### src/rtl/vga_scanout.sv
// rtl/vga_scanout.sv - 640x480@60 VGA raster timing, VRAM scan-out and vblank reporting
module vga_scanout #(
  parameter int H_ACT  = 640,
  parameter int H_FP   = 16,
  parameter int H_SYNC = 96,
  parameter int H_BP   = 48,
  parameter int V_ACT  = 480,
  parameter int V_FP   = 10,
  parameter int V_SYNC = 2,
  parameter int V_BP   = 33
) (
  input  logic        clk,
  input  logic        rst_n,
  input  logic        disp_en,
  input  logic [11:0] bg_rgb,
  output logic [18:0] vram_addr,
  input  logic [11:0] vram_dout,
  output logic [3:0]  vga_r,
  output logic [3:0]  vga_g,
  output logic [3:0]  vga_b,
  output logic        vga_hs,
  output logic        vga_vs,
  output logic        vblank,
  output logic        vblank_irq
);

  localparam int H_TOTAL = H_ACT + H_FP + H_SYNC + H_BP;
  localparam int V_TOTAL = V_ACT + V_FP + V_SYNC + V_BP;
  localparam int HW      = $clog2(H_TOTAL);
  localparam int VW      = $clog2(V_TOTAL);

  localparam logic [HW-1:0] H_MAX      = HW'(H_TOTAL - 1);
  localparam logic [HW-1:0] H_ACT_C    = HW'(H_ACT);
  localparam logic [HW-1:0] H_LAST_PIX = HW'(H_ACT - 1);
  localparam logic [HW-1:0] HS_START   = HW'(H_ACT + H_FP);
  localparam logic [HW-1:0] HS_END     = HW'(H_ACT + H_FP + H_SYNC);
  localparam logic [VW-1:0] V_MAX      = VW'(V_TOTAL - 1);
  localparam logic [VW-1:0] V_ACT_C    = VW'(V_ACT);
  localparam logic [VW-1:0] V_LAST_ROW = VW'(V_ACT - 1);
  localparam logic [VW-1:0] VS_START   = VW'(V_ACT + V_FP);
  localparam logic [VW-1:0] VS_END     = VW'(V_ACT + V_FP + V_SYNC);

  logic [HW-1:0] hcnt;
  logic [VW-1:0] vcnt;
  logic [HW-1:0] hcnt_nxt;
  logic [VW-1:0] vcnt_nxt;
  logic          h_wrap;
  logic          v_wrap;
  logic          frame_wrap;
  logic          active;
  logic          hs_raw;
  logic          vs_raw;
  logic          addr_inc;
  logic          disp_en_q;

  // First pipeline stage: counter-domain qualifiers delayed to match VRAM read latency
  logic          active_d;
  logic          hs_d;
  logic          vs_d;

  // Raster position decode and next-state of the counters
  always_comb begin
    h_wrap     = (hcnt == H_MAX);
    v_wrap     = (vcnt == V_MAX);
    frame_wrap = h_wrap && v_wrap;
    hcnt_nxt   = h_wrap ? '0 : hcnt + 1'b1;
    vcnt_nxt   = vcnt;
    if (h_wrap) begin
      vcnt_nxt = v_wrap ? '0 : vcnt + 1'b1;
    end
    active = (hcnt < H_ACT_C) && (vcnt < V_ACT_C);
    hs_raw = !((hcnt >= HS_START) && (hcnt < HS_END));
    vs_raw = !((vcnt >= VS_START) && (vcnt < VS_END));
    // Step the address whenever the next position is a visible pixel other than (0,0):
    // along a visible line, and across the line wrap into the next visible row.
    addr_inc = (active && (hcnt != H_LAST_PIX)) ||
               (h_wrap && (vcnt < V_LAST_ROW));
  end

  // Counters, linear VRAM address, frame-latched display enable and vblank status
  always_ff @(posedge clk or negedge rst_n) begin
    if (!rst_n) begin
      hcnt       <= '0;
      vcnt       <= '0;
      vram_addr  <= '0;
      disp_en_q  <= 1'b0;
      vblank     <= 1'b0;
      vblank_irq <= 1'b0;
    end else begin
      hcnt <= hcnt_nxt;
      vcnt <= vcnt_nxt;
      if (frame_wrap) begin
        vram_addr <= '0;
      end else if (addr_inc) begin
        vram_addr <= vram_addr + 19'd1;
      end
      if (frame_wrap) begin
        disp_en_q <= disp_en;
      end
      vblank     <= (vcnt_nxt >= V_ACT_C);
      vblank_irq <= h_wrap && (vcnt == V_LAST_ROW);
    end
  end

  // Delay stage 1: qualifiers travel alongside the VRAM read
  always_ff @(posedge clk or negedge rst_n) begin
    if (!rst_n) begin
      active_d <= 1'b0;
      hs_d     <= 1'b1;
      vs_d     <= 1'b1;
    end else begin
      active_d <= active;
      hs_d     <= hs_raw;
      vs_d     <= vs_raw;
    end
  end

  // Delay stage 2: registered pins, colour gated to black outside the active area
  always_ff @(posedge clk or negedge rst_n) begin
    if (!rst_n) begin
      vga_hs <= 1'b1;
      vga_vs <= 1'b1;
      vga_r  <= 4'h0;
      vga_g  <= 4'h0;
      vga_b  <= 4'h0;
    end else begin
      vga_hs <= hs_d;
      vga_vs <= vs_d;
      if (!active_d) begin
        {vga_r, vga_g, vga_b} <= 12'h000;
      end else if (disp_en_q) begin
        {vga_r, vga_g, vga_b} <= vram_dout;
      end else begin
        {vga_r, vga_g, vga_b} <= bg_rgb;
      end
    end
  end

endmodule

### config.mk
export PLATFORM = ihp-sg13g2
export DESIGN_NAME = vga_scanout
export DESIGN_NICKNAME = d
export VERILOG_FILES = /design/src/rtl/vga_scanout.sv
export SDC_FILE = /design/constraint.sdc
export NUM_CORES = 1
export LEC_CHECK = 0
export ABC_AREA = 1
export BUFFER_PORTS_ARGS = -buffer_cell sg13g2_buf_2
export CAP_MARGIN = 20
export CELL_PAD_IN_SITES_DETAIL_PLACEMENT = 0
export CELL_PAD_IN_SITES_GLOBAL_PLACEMENT = 1
export CORE_ASPECT_RATIO = 0.5
export CORE_MARGIN = 22
export CORE_UTILIZATION = 46
export CTS_CLUSTER_DIAMETER = 120
export DETAILED_ROUTE_END_ITERATION = 8
export HOLD_SLACK_MARGIN = 0.1
export PLACE_DENSITY_LB_ADDON = 0.1
export RECOVER_POWER = 25
export SLEW_MARGIN = 10
export SYNTH_ARGS = -nofsm -noshare
export SYNTH_HDL_FRONTEND = slang
export SYNTH_SLANG_ARGS = --single-unit
### constraint.sdc
create_clock -name clk -period 4.2 [get_ports clk]
set_clock_uncertainty 0.15 [all_clocks]
set_input_delay 0.84 -clock clk [delete_from_list [all_inputs] [get_ports clk]]
set_output_delay 0.84 -clock clk [all_outputs]
set_load 0.01 [all_outputs]
==> metrics.log, run 1 <==
[metrics] number of clock sinks: just under 60
[metrics] Power per Cell Area: about 250 mW/mm^2
[metrics] final routed DRC violation total: 0
[metrics] die width: between 150 and 200 um
[metrics] I/O Pins: 62
[metrics] Antenna Violating Nets Remaining: 0
[metrics] chip height: between 100 and 150 um
[metrics] total power: around 1.6 mW
[metrics] Diodes inserted: 0
[metrics] remaining max-slew budget at the tightest pin: ~86%
[metrics] fraction of final layout cells sized beyond drive strength 1: about a fifth
[metrics] vias in the first global route: approximately 2300
[metrics] CTS Root Buffer Type: sg13g2_buf_8
[metrics] Layout Nets: 407
[metrics] worst endpoint data arrival time: a little over 2 ns
[metrics] Max Cap Violations: 0
[metrics] chain of cells forming the critical path: nand2_1 -> nor4_1 -> nand2_2 -> buf_1 -> nor2_2 -> nor2_1 -> nand2_2 -> nand4_1 -> nor2_1 -> and2_1 -> nor2_1 -> nor3_1
[metrics] area of the core: around 0.010 mm^2
[metrics] Hold Fails Final Rpt: 0
[metrics] WL per Instance: roughly 24 um
[metrics] Post-synth top flop: sg13g2_dfrbpq_1
[metrics] Detailed Route WL: ~9.1 mm
[metrics] DRC violation total after the first TritonRoute iteration: roughly 130
[metrics] peak ir drop on the vdd network: ~2.6 mV
[metrics] cell with the largest stage delay on the worst path: sg13g2_nor4_1
[metrics] CP Buf/Inv Count: 1
[metrics] post-synthesis cell count: 290
[metrics] Overflow after GRT: 0
[metrics] Tap Count: 0
[metrics] routed length on Metal4: around 130 um
[metrics] number of flip-flops and latches in the synthesized netlist: between 50 and 60
[metrics] Static Leak: 307 nW
[metrics] largest fanout on the critical path: 8
[metrics] worst-margin pin slew: ~0.36 ns
[metrics] required time at the worst-slack endpoint: between 4 and 5 ns
[metrics] number of nets produced by synthesis: approximately 320
[metrics] die outline area: 0.0221 mm^2
[metrics] Total GRT Usage: ~5.8%
[metrics] Detailed Place HPWL: about 7.0 mm
[metrics] pins over their fanout limit: 1
[metrics] TritonCTS clock tree: done
[metrics] first-pass GRT wire length: 14.6 mm
[metrics] maximum number of pins on one net before global-route repair: 17
[metrics] Worst-Skew Late Latency: about 0.28 ns
[metrics] cts bufs inserted: 17
[metrics] final critical-path share of the clock period: between 40% and 50%
[metrics] final RePlAce weighted congestion: approximately 0.57
[metrics] total of hold buffers inserted after clock tree synthesis: 2
[metrics] cell area after technology mapping: between 0.004 and 0.005 mm^2
[metrics] distinct cell type count after synthesis: 28
[metrics] Highest Clock Rate: about 0.49 GHz
[metrics] post-place setup slack: roughly 2.3 ns
[metrics] CTS H-Tree Depth: 4
[metrics] status: finished with violations
[metrics] Metal2 WL: approximately 4.2 mm
[metrics] number of antenna violations at the first check in global routing: 0
[metrics] sequential area share after synthesis: 59.6%
[metrics] post-CTS setup buffer count: 0
[metrics] violations in the final reports: max-fanout violations
[metrics] cts repair resizes: 0
[metrics] Synth-to-Final Area Change: 28.6%
[metrics] layout filler cell count: 539
[metrics] total number of vias: between 2000 and 2500
[metrics] clock input transition at the sequential cells of the worst setup and hold paths: ~0.03 ns
[metrics] crit path launch type: flip-flop
[metrics] YS warnings: 1
[metrics] routed wire length on Metal3: about 4.7 mm
[metrics] effective utilization at floorplan: between 40% and 50%
[metrics] crit path setup slack, layout: around 2.2 ns
[metrics] final-report max-slew violation count: 0
[metrics] unrepaired setup endpoints after global routing: false
[metrics] via count normalized by instance count: about 5.8
[metrics] type of element capturing the critical path: flip-flop
[metrics] Tightest Hold Check Type: reg2reg
[metrics] kind of cell with the highest combined delay on the critical path: simple AND/OR/NAND/NOR gates
[metrics] # rows: 19
[metrics] final core area utilization: about 60%
[metrics] Max stage delay on crit path: between 0.2 and 0.3 ns
[metrics] crit path time final: between 2 and 2.5 ns
[metrics] average footprint of a synthesized cell: 16.7 um^2
[metrics] Pre-Repair DR Iteration Count: 4
[metrics] Crit Path Category: reg2reg
[metrics] Setup TNS Final: 0 ns
[metrics] most used cell along the critical path: sg13g2_nor2_1
[metrics] worst-case clock buffer depth: 2
[metrics] count of buffers inserted at the top-level ports: 61
[metrics] number of setup violations in the final report: 0
-- registers in the layout (all words and copies together) (netlist names) --
signal and count:
active_d 1, disp_en_q 1, hcnt 10, hs_d 1, vblank 1, vblank_irq 1
vcnt 10, vga_b 4, vga_g 4, vga_hs 1, vga_r 4, vga_vs 1
vram_addr 19, vs_d 1
-- path summary, 6_finish.rpt --
kind                       startpoint       endpoint  slack [ns]  cells past startpoint
hold / removal                hcnt[0]        hcnt[0]        0.12                      1
setup reg to reg              hcnt[0]  vram_addr[14]        2.17                     12
setup / recovery              hcnt[0]  vram_addr[14]        2.17                     12
hold reg to reg               hcnt[0]        hcnt[0]        0.12                      1
max in group asynchronous       rst_n       vga_r[3]        2.64                      3
min in group asynchronous       rst_n        vcnt[9]        0.71                      1
-- synthesized netlist by cell type, types with 4 or more instances --
| master | count | share of area [%] |
|---|---|---|
| sg13g2_a21oi_1 | 27 | 5.1 |
| sg13g2_a221oi_1 | 4 | 1.2 |
| sg13g2_and2_1 | 4 | 0.75 |
| sg13g2_buf_1 | 6 | 0.90 |
| sg13g2_dfrbpq_1 | 59 | 60 |
| sg13g2_inv_1 | 48 | 5.4 |
| sg13g2_nand2_1 | 27 | 4.0 |
| sg13g2_nand3_1 | 9 | 1.7 |
| sg13g2_nor2_1 | 27 | 4.0 |
| sg13g2_nor2b_1 | 4 | 0.75 |
| sg13g2_nor3_1 | 24 | 4.5 |
| sg13g2_o21ai_1 | 16 | 3.0 |
| sg13g2_xnor2_1 | 6 | 1.8 |
-- report_power, final --
part	internal [mW]	switching [mW]	total (mW)
clock	0.572	0.208	0.779
combinational	0.0115	0.0156	0.0272
sequential	0.754	0.000903	0.755
total	1.34	0.224	1.56
-- area by class of cell --
class	instances	area (um^2)	area share, %
flip-flops and latches	59	2890	46.3
multi-input cells	174	1610	25.8
clock buffers	17	749	12.0
repair buffers	78	684	11.0
inverters	50	276	4.42
clock inverters	5	27.2	0.436
-- placed cells by master (no fill, tap or decap), drive strengths merged, types with 2 or more instances in the layout --
cell type,netlist,layout
nor2b,4,4
and2,4,4
dfrbpq,59,59
nor2,30,30
nand4,3,3
a221oi,4,4
nor4,5,5
and3,3,3
o21ai,16,16
inv,50,55
a21oi,27,27
nor3,25,25
buf,7,93
nand2b,3,3
nand2,30,30
xnor2,6,6
nand3,9,9
dlygate4sd3,0,2
-- metal layers --
| metal | GRT usage [%] | vias up | part of all wire (%) |
|---|---|---|---|
| Metal2 | 12.6 | 1028 | 46 |
| Metal3 | 10.7 | 25 | 52 |
| Metal4 | 0 | 2 | 1.5 |
| Metal5 | 0 | - | 0.033 |
| Metal1 | - | 1183 | - |
-- cells by family after synthesis --
family,count (synthesis),synth area share (%)
buffers and inverters,57,6.88
multiplexers,1,0.374
XOR/XNOR,7,2.10
AO/OA/AOI/OAI,48,9.46
flip-flops,59,59.6
AND/OR/NAND/NOR,118,21.6
-- per-stage QoR --
stage	hold WS [ns]	instances	instance area (um^2)
2_1_floorplan	0.0336	290	4850
3_3_place_gp	0.0349	359	5450
3_5_place_dp	0.0359	359	5450
4_1_cts	0.133	383	6260
5_1_grt	0.138	383	6240
6_report	0.122	383	6240
Note: power is estimated with default switching activity, not from simulation.
==> inputs of run 2 (changes only) <==
Settings changed: CORE_UTILIZATION 46 to 43.
Clock period 4.2 ns to 1.9 ns, I/O delays scaled along.
==> metrics.log, run 2 (synthesized netlist as in run 1, its figures left out) <==
[metrics] Tap Count: 0
[metrics] cell with the largest stage delay on the worst path: sg13g2_nor4_2
[metrics] chain of cells forming the critical path: nand2_2 -> nor4_2 -> nand2_2 -> buf_1 -> nor2_2 -> nor2_1 -> nand2_2 -> nand4_1 -> buf_4 -> nor4_2 -> buf_1 -> nor2_1 -> nor2_1
[metrics] number of clock sinks: 59
[metrics] CTS H-Tree Depth: 4
[metrics] die outline area: about 0.023 mm^2
[metrics] Tightest Hold Check Type: reg2reg
[metrics] routed length on Metal4: around 120 um
[metrics] Metal2 WL: approximately 4.4 mm
[metrics] registers with the highest flip-flop counts: vram_addr (19), hcnt (10), vcnt (10)
[metrics] combinational group share of total power: between 2 and 2.5%
[metrics] total number of vias: ~2300
[metrics] TritonCTS clock tree: done
[metrics] total power: between 3 and 4 mW
[metrics] first-pass GRT wire length: around 14 mm
[metrics] I/O Pins: 62
[metrics] Detailed Place HPWL: ~7.3 mm
[metrics] startpoint of the most critical setup path: hcnt[0]
[metrics] Static Leak: around 310 nW
[metrics] Crit Path Category: reg2reg
[metrics] required time at the worst-slack endpoint: between 1.5 and 2 ns
[metrics] clock input transition at the sequential cells of the worst setup and hold paths: 0.03 ns
[metrics] switch share: between 10% and 20%
[metrics] Pre-Repair DR Iteration Count: 6
[metrics] fraction of final layout cells sized beyond drive strength 1: between 20% and 30%
[metrics] largest fanout on the critical path: 7
[metrics] violations in the final reports: max-fanout violations
[metrics] cts bufs inserted: 17
[metrics] worst-case clock buffer depth: 2
[metrics] # rows: 19
[metrics] net switching power of the design: ~500 uW
[metrics] count of buffers inserted at the top-level ports: just over 60
[metrics] largest register by flop count: vram_addr
[metrics] crit path time final: roughly 1.8 ns
[metrics] Power per Cell Area: ~530 mW/mm^2
[metrics] most frequent cells in the layout: sg13g2_buf_2 (60), sg13g2_dfrbpq_1 (58), sg13g2_inv_1 (53)
[metrics] Reg power frac: ~48%
[metrics] DRC violation total after the first TritonRoute iteration: 67
[metrics] Layout Nets: 433
[metrics] final critical-path share of the clock period: around 96%
[metrics] Post-DP Area: between 0.005 and 0.006 mm^2
[metrics] Total GRT Usage: 5.59%
[metrics] type of element capturing the critical path: flip-flop
[metrics] final-report max-slew violation count: 0
[metrics] hold path startpoint: hcnt[0]
[metrics] Hold Fails Final Rpt: 0
[metrics] number of setup violations in the final report: 0
[metrics] Diodes inserted: 0
[metrics] most common library cell in the layout ignoring fill and taps: sg13g2_buf_2
[metrics] effective utilization at floorplan: a little under half
[metrics] Max Cap Violations: 0
[metrics] peak ir drop on the vdd network: around 5.6 mV
[metrics] Worst-Skew Late Latency: ~0.29 ns
[metrics] CTS Root Buffer Type: sg13g2_buf_8
[metrics] area of the core: ~0.011 mm^2
[metrics] Antenna Violating Nets Remaining: 0
[metrics] number of antenna violations at the first check in global routing: 0
[metrics] chip height: around 120 um
[metrics] layout filler cell count: roughly 550
[metrics] pins over their fanout limit: 1
[metrics] RR Startpoint: hcnt[0]
[metrics] final routed DRC violation total: 0
[metrics] worst endpoint data arrival time: 1.83 ns
[metrics] remaining max-slew budget at the tightest pin: between 80% and 90%
[metrics] die width: just under 200 um
[metrics] Synth-to-Final Area Change: 34.9%
[metrics] Detailed Route WL: about 9.5 mm
[metrics] status: finished with violations
[metrics] share of total power in the clock network: between 40% and 50%
[metrics] maximum number of pins on one net before global-route repair: 17
[metrics] via count normalized by instance count: around 5.6
[metrics] number of flip-flops in the largest register: 19
[metrics] worst-margin pin slew: 0.371 ns
[metrics] Max stage delay on crit path: about 0.23 ns
[metrics] final core area utilization: between 60% and 70%
[metrics] summed area of non-filler cells in the final layout: 0.00654 mm^2
[metrics] Highest Clock Rate: 0.550 GHz
[metrics] vias in the first global route: 2343
[metrics] crit path launch type: flip-flop
[metrics] final RePlAce weighted congestion: between 0.4 and 0.5
[metrics] Overflow after GRT: 0
[metrics] routed wire length on Metal3: 4.96 mm
[metrics] WL per Instance: around 23 um
[metrics] Int Power: about 3.0 mW
## run 2: path summary, 6_finish.rpt
path | endpoint | slack (ns) | depth (start not counted)
hold reg to reg | hcnt[0] | 0.11 | 1
setup reg to reg | vram_addr[16] | 0.08 | 13
max in group asynchronous | vga_g[1] | 0.79 | 3
setup / recovery | vram_addr[16] | 0.08 | 13
hold / removal | hcnt[0] | 0.11 | 1
min in group asynchronous | vram_addr[16] | 0.26 | 1
## run 2: power by group through the flow
stage,Combinational (mW),Clock (mW),Sequential [mW]
2_1_floorplan,0.00821,0,1.68
3_3_place_gp,0.0605,0,1.68
3_5_place_dp,0.0622,0,1.68
4_1_cts,0.0724,1.75,1.67
5_1_grt,0.0771,1.80,1.67
6_report,0.0711,1.72,1.67
## run 2: area by class of cell
class	instances	area (um^2)	area share, %
clock inverter	5	27.2	0.416
multi-input combinational	174	1640	25.0
clock buffer	17	749	11.5
inverter	50	276	4.22
sequential	59	2890	44.2
timing repair buffer	104	962	14.7
## run 2: critical path, delay by kind of cell (launching register included)
| kind | cells | cell delay, ns |
|---|---|---|
| simple gates | 10 | 0.99 |
| buf+inv | 3 | 0.35 |
| flops | 1 | 0.20 |
## run 2: through the flow
stage,TNS (ns),setup WS (ns),hold slack [ns],std cells
after CTS,0,0.0443,0.100,395
final,0,0.0814,0.113,409
after floorplan,0,0.334,0.0336,290
after detailed placement,0,0.0833,0.0395,363
after global routing,-0.0265,-0.0249,0.103,409
after global placement,0,0.160,0.0351,363
## run 2: what timing repair did
item / CTS / global route
endpoints found under the setup margin: 0 / 10
hold buffers: 10 / 0
gates resized for setup: 0 / 3
hold endpoints to repair: 10 / 0
setup buffers: 0 / 14
## run 2: routing by layer
| metal | vias to the layer above | global-route usage, % | part of all wire (%) |
|---|---|---|---|
| Metal5 | - | 0 | 0 |
| Metal4 | 0 | 0 | 1.3 |
| Metal2 | 1014 | 12.1 | 46 |
| Metal3 | 30 | 10.4 | 52 |
| Metal1 | 1236 | - | - |
==> inputs of run 3 (changes only) <==
Settings changed: ABC_AREA 1 to not set, CORE_UTILIZATION 43 to 44.
==> metrics.log, run 3 <==
[metrics] vias in the first global route: around 2300
[metrics] net switching power of the design: between 400 and 500 uW
[metrics] largest fanout on the critical path: 8
[metrics] I/O Pins: 62
[metrics] CTS H-Tree Depth: 4
[metrics] worst-case clock buffer depth: 2
[metrics] TritonCTS clock tree: done
[metrics] chain of cells forming the critical path: nand4_1 -> nor4_2 -> a21oi_2 -> buf_1 -> or3_1 -> a21oi_1
[metrics] type of element capturing the critical path: flip-flop
[metrics] die width: between 150 and 200 um
[metrics] final critical-path share of the clock period: between 80% and 90%
[metrics] number of setup violations in the final report: 0
[metrics] Layout Nets: between 400 and 500
[metrics] sequential area share after synthesis: between 50% and 60%
[metrics] top cell type's share of synthesized area: between 50% and 60%
[metrics] worst endpoint data arrival time: approximately 1.7 ns
[metrics] count of buffers inserted at the top-level ports: just over 60
[metrics] WL per Instance: ~25 um
[metrics] clock input transition at the sequential cells of the worst setup and hold paths: ~0.030 ns
[metrics] distinct cell type count after synthesis: 30
[metrics] effective utilization at floorplan: about 45%
[metrics] share of total power in the clock network: around 50%
[metrics] worst-margin pin slew: 0.452 ns
[metrics] layout filler cell count: about 600
[metrics] post-synthesis cell count: roughly 270
[metrics] Max stage delay on crit path: approximately 0.30 ns
[metrics] Power per Cell Area: around 520 mW/mm^2
[metrics] Tightest Hold Check Type: in2reg
[metrics] most frequent cells in the layout: sg13g2_buf_2 (60), sg13g2_dfrbpq_1 (59), sg13g2_buf_1 (30)
[metrics] status: finished with violations
[metrics] combinational group share of total power: under 10%
[metrics] Static Leak: ~360 nW
[metrics] maximum number of pins on one net before global-route repair: 17
[metrics] Detailed Route WL: between 9 and 10 mm
[metrics] area of the core: about 0.012 mm^2
[metrics] routed wire length on Metal3: between 4 and 5 mm
[metrics] final core area utilization: between 50 and 60%
[metrics] Metal2 WL: 4.63 mm
[metrics] total of hold buffers inserted after clock tree synthesis: 2
[metrics] Yosys top cell by area: sg13g2_dfrbpq_1
[metrics] Synth-to-Final Area Change: 28.0%
[metrics] Highest Clock Rate: about 0.6 GHz
[metrics] number of flip-flops and latches in the synthesized netlist: 59
[metrics] CTS Root Buffer Type: sg13g2_buf_8
[metrics] final RePlAce weighted congestion: between 0.5 and 0.6
[metrics] violations in the final reports: max-fanout violations
[metrics] Overflow after GRT: 0
[metrics] crit path time final: around 1.6 ns
[metrics] fraction of final layout cells sized beyond drive strength 1: 21.0%
[metrics] Antenna Violating Nets Remaining: 0
[metrics] Setup TNS Final: 0 ns
[metrics] average footprint of a synthesized cell: 18.9 um^2
[metrics] final routed DRC violation total: 0
[metrics] Max Cap Violations: 0
[metrics] total power: around 3.5 mW
[metrics] most common library cell in the layout ignoring fill and taps: sg13g2_buf_2
[metrics] # rows: 20
[metrics] via count normalized by instance count: 6.15
[metrics] list of most frequent post-synthesis cells: sg13g2_dfrbpq_1 (59), sg13g2_a21oi_1 (24), sg13g2_o21ai_1 (22)
[metrics] Worst-Skew Late Latency: around 0.29 ns
[metrics] Int Power: about 3 mW
[metrics] switch share: ~14%
[metrics] Reg power frac: roughly half
[metrics] Final Hold Slack: 0.130 ns
[metrics] number of clock sinks: 59
[metrics] Post-synth top flop: sg13g2_dfrbpq_1
[metrics] remaining max-slew budget at the tightest pin: 82.0%
[metrics] Tap Count: 0
[metrics] post-place setup slack: 0.241 ns
[metrics] registers with the highest flip-flop counts: vram_addr (19), hcnt (10), vcnt (10)
[metrics] crit path launch type: flip-flop
[metrics] routed length on Metal4: ~100 um
[metrics] first-pass GRT wire length: ~15 mm
[metrics] number of antenna violations at the first check in global routing: 0
[metrics] Total GRT Usage: 5.55%
[metrics] largest register by flop count: vram_addr
[metrics] Diodes inserted: 0
[metrics] Hold Fails Final Rpt: 0
[metrics] total number of vias: between 2000 and 2500
[metrics] main area contributors after synthesis: sg13g2_dfrbpq_1 (56%), sg13g2_mux2_1 (4.6%), sg13g2_a21oi_1 (4.2%)
[metrics] peak ir drop on the vdd network: slightly below 3 mV
[metrics] YS warnings: 1
[metrics] cell with the largest stage delay on the worst path: sg13g2_nor4_2
[metrics] cell with the most instances after synthesis: sg13g2_dfrbpq_1
[metrics] chip height: around 120 um
[metrics] cell area after technology mapping: around 0.0052 mm^2
[metrics] DRC violation total after the first TritonRoute iteration: 87
[metrics] required time at the worst-slack endpoint: 1.91 ns
[metrics] cts bufs inserted: 17
[metrics] Crit Path Category: reg2reg
[metrics] die outline area: ~0.024 mm^2
[metrics] unrepaired setup endpoints after global routing: false
[metrics] post-CTS setup buffer count: 0
[metrics] Pre-Repair DR Iteration Count: 4
[metrics] crit path setup slack, layout: 0.262 ns
[metrics] pins over their fanout limit: 1
[metrics] cts repair resizes: 0
[metrics] Detailed Place HPWL: 7.27 mm
[metrics] number of nets produced by synthesis: approximately 300
[metrics] final-report max-slew violation count: 0
[metrics] number of flip-flops in the largest register: 19
-- run 3: per-stage QoR --
stage / std cells / cell area [um^2]
after floorplan: 274 / 5170
after global placement: 353 / 5810
after detailed placement: 353 / 5810
after CTS: 377 / 6620
after global routing: 377 / 6620
final: 377 / 6620
-- run 3: power groups by stage --
stage | sequential (mW) | combinational, mW | clock (mW)
after global placement | 1.68 | 0.0639 | 0
final | 1.67 | 0.0637 | 1.73
after CTS | 1.67 | 0.0656 | 1.76
after detailed placement | 1.68 | 0.0652 | 0
after floorplan | 1.68 | 0.0118 | 0
after global routing | 1.67 | 0.0696 | 1.80
-- run 3: kinds of logic (layout without fill, tap and decap cells) --
logic type,after synthesis,in the layout,share of synthesized area (%)
XOR/XNOR,15,15,4.21
multiplexers,13,13,4.56
AO/OA/AOI/OAI,52,52,9.54
buffers and inverters,19,122,3.23
flip-flops,59,59,55.9
AND/OR/NAND/NOR,116,116,22.6
-- run 3: area by class of cell --
cell class | instances | area, um^2 | share of cell area [%]
Timing Repair Buffer | 92 | 795 | 12.0
Clock buffer | 17 | 749 | 11.3
Clock inverter | 5 | 27.2 | 0.411
Multi-Input combinational cell | 196 | 2110 | 31.9
Sequential cell | 59 | 2890 | 43.7
Inverter | 8 | 43.5 | 0.658
-- run 3: critical path: cells and delay by family, from the launching register on --
| family | cells | cell delay (ns) |
|---|---|---|
| DFF | 1 | 0.24 |
| AOI/OAI and AO/OA | 2 | 0.29 |
| and+or+nand+nor | 3 | 0.65 |
| buffers and inverters | 1 | 0.18 |
-- run 3: path summary, 6_finish.rpt --
path / startpoint / endpoint / depth (start not counted) / slack, ns
min reg2reg: hcnt[3] / hcnt[3] / 1 / 0.15
max reg2reg: hcnt[0] / vram_addr[4] / 6 / 0.26
min: disp_en / disp_en_q / 2 / 0.13
max: hcnt[0] / vram_addr[4] / 6 / 0.26
max in group asynchronous: rst_n / disp_en_q / 3 / 0.84
min in group asynchronous: rst_n / hcnt[5] / 1 / 0.23
-- run 3: per-layer routing --
layer / share of wire [%] / GRT usage [%]
Metal2: 49 / 12.5
Metal3: 50 / 10.0
Metal4: 1.1 / 0
Metal5: 0.031 / 0
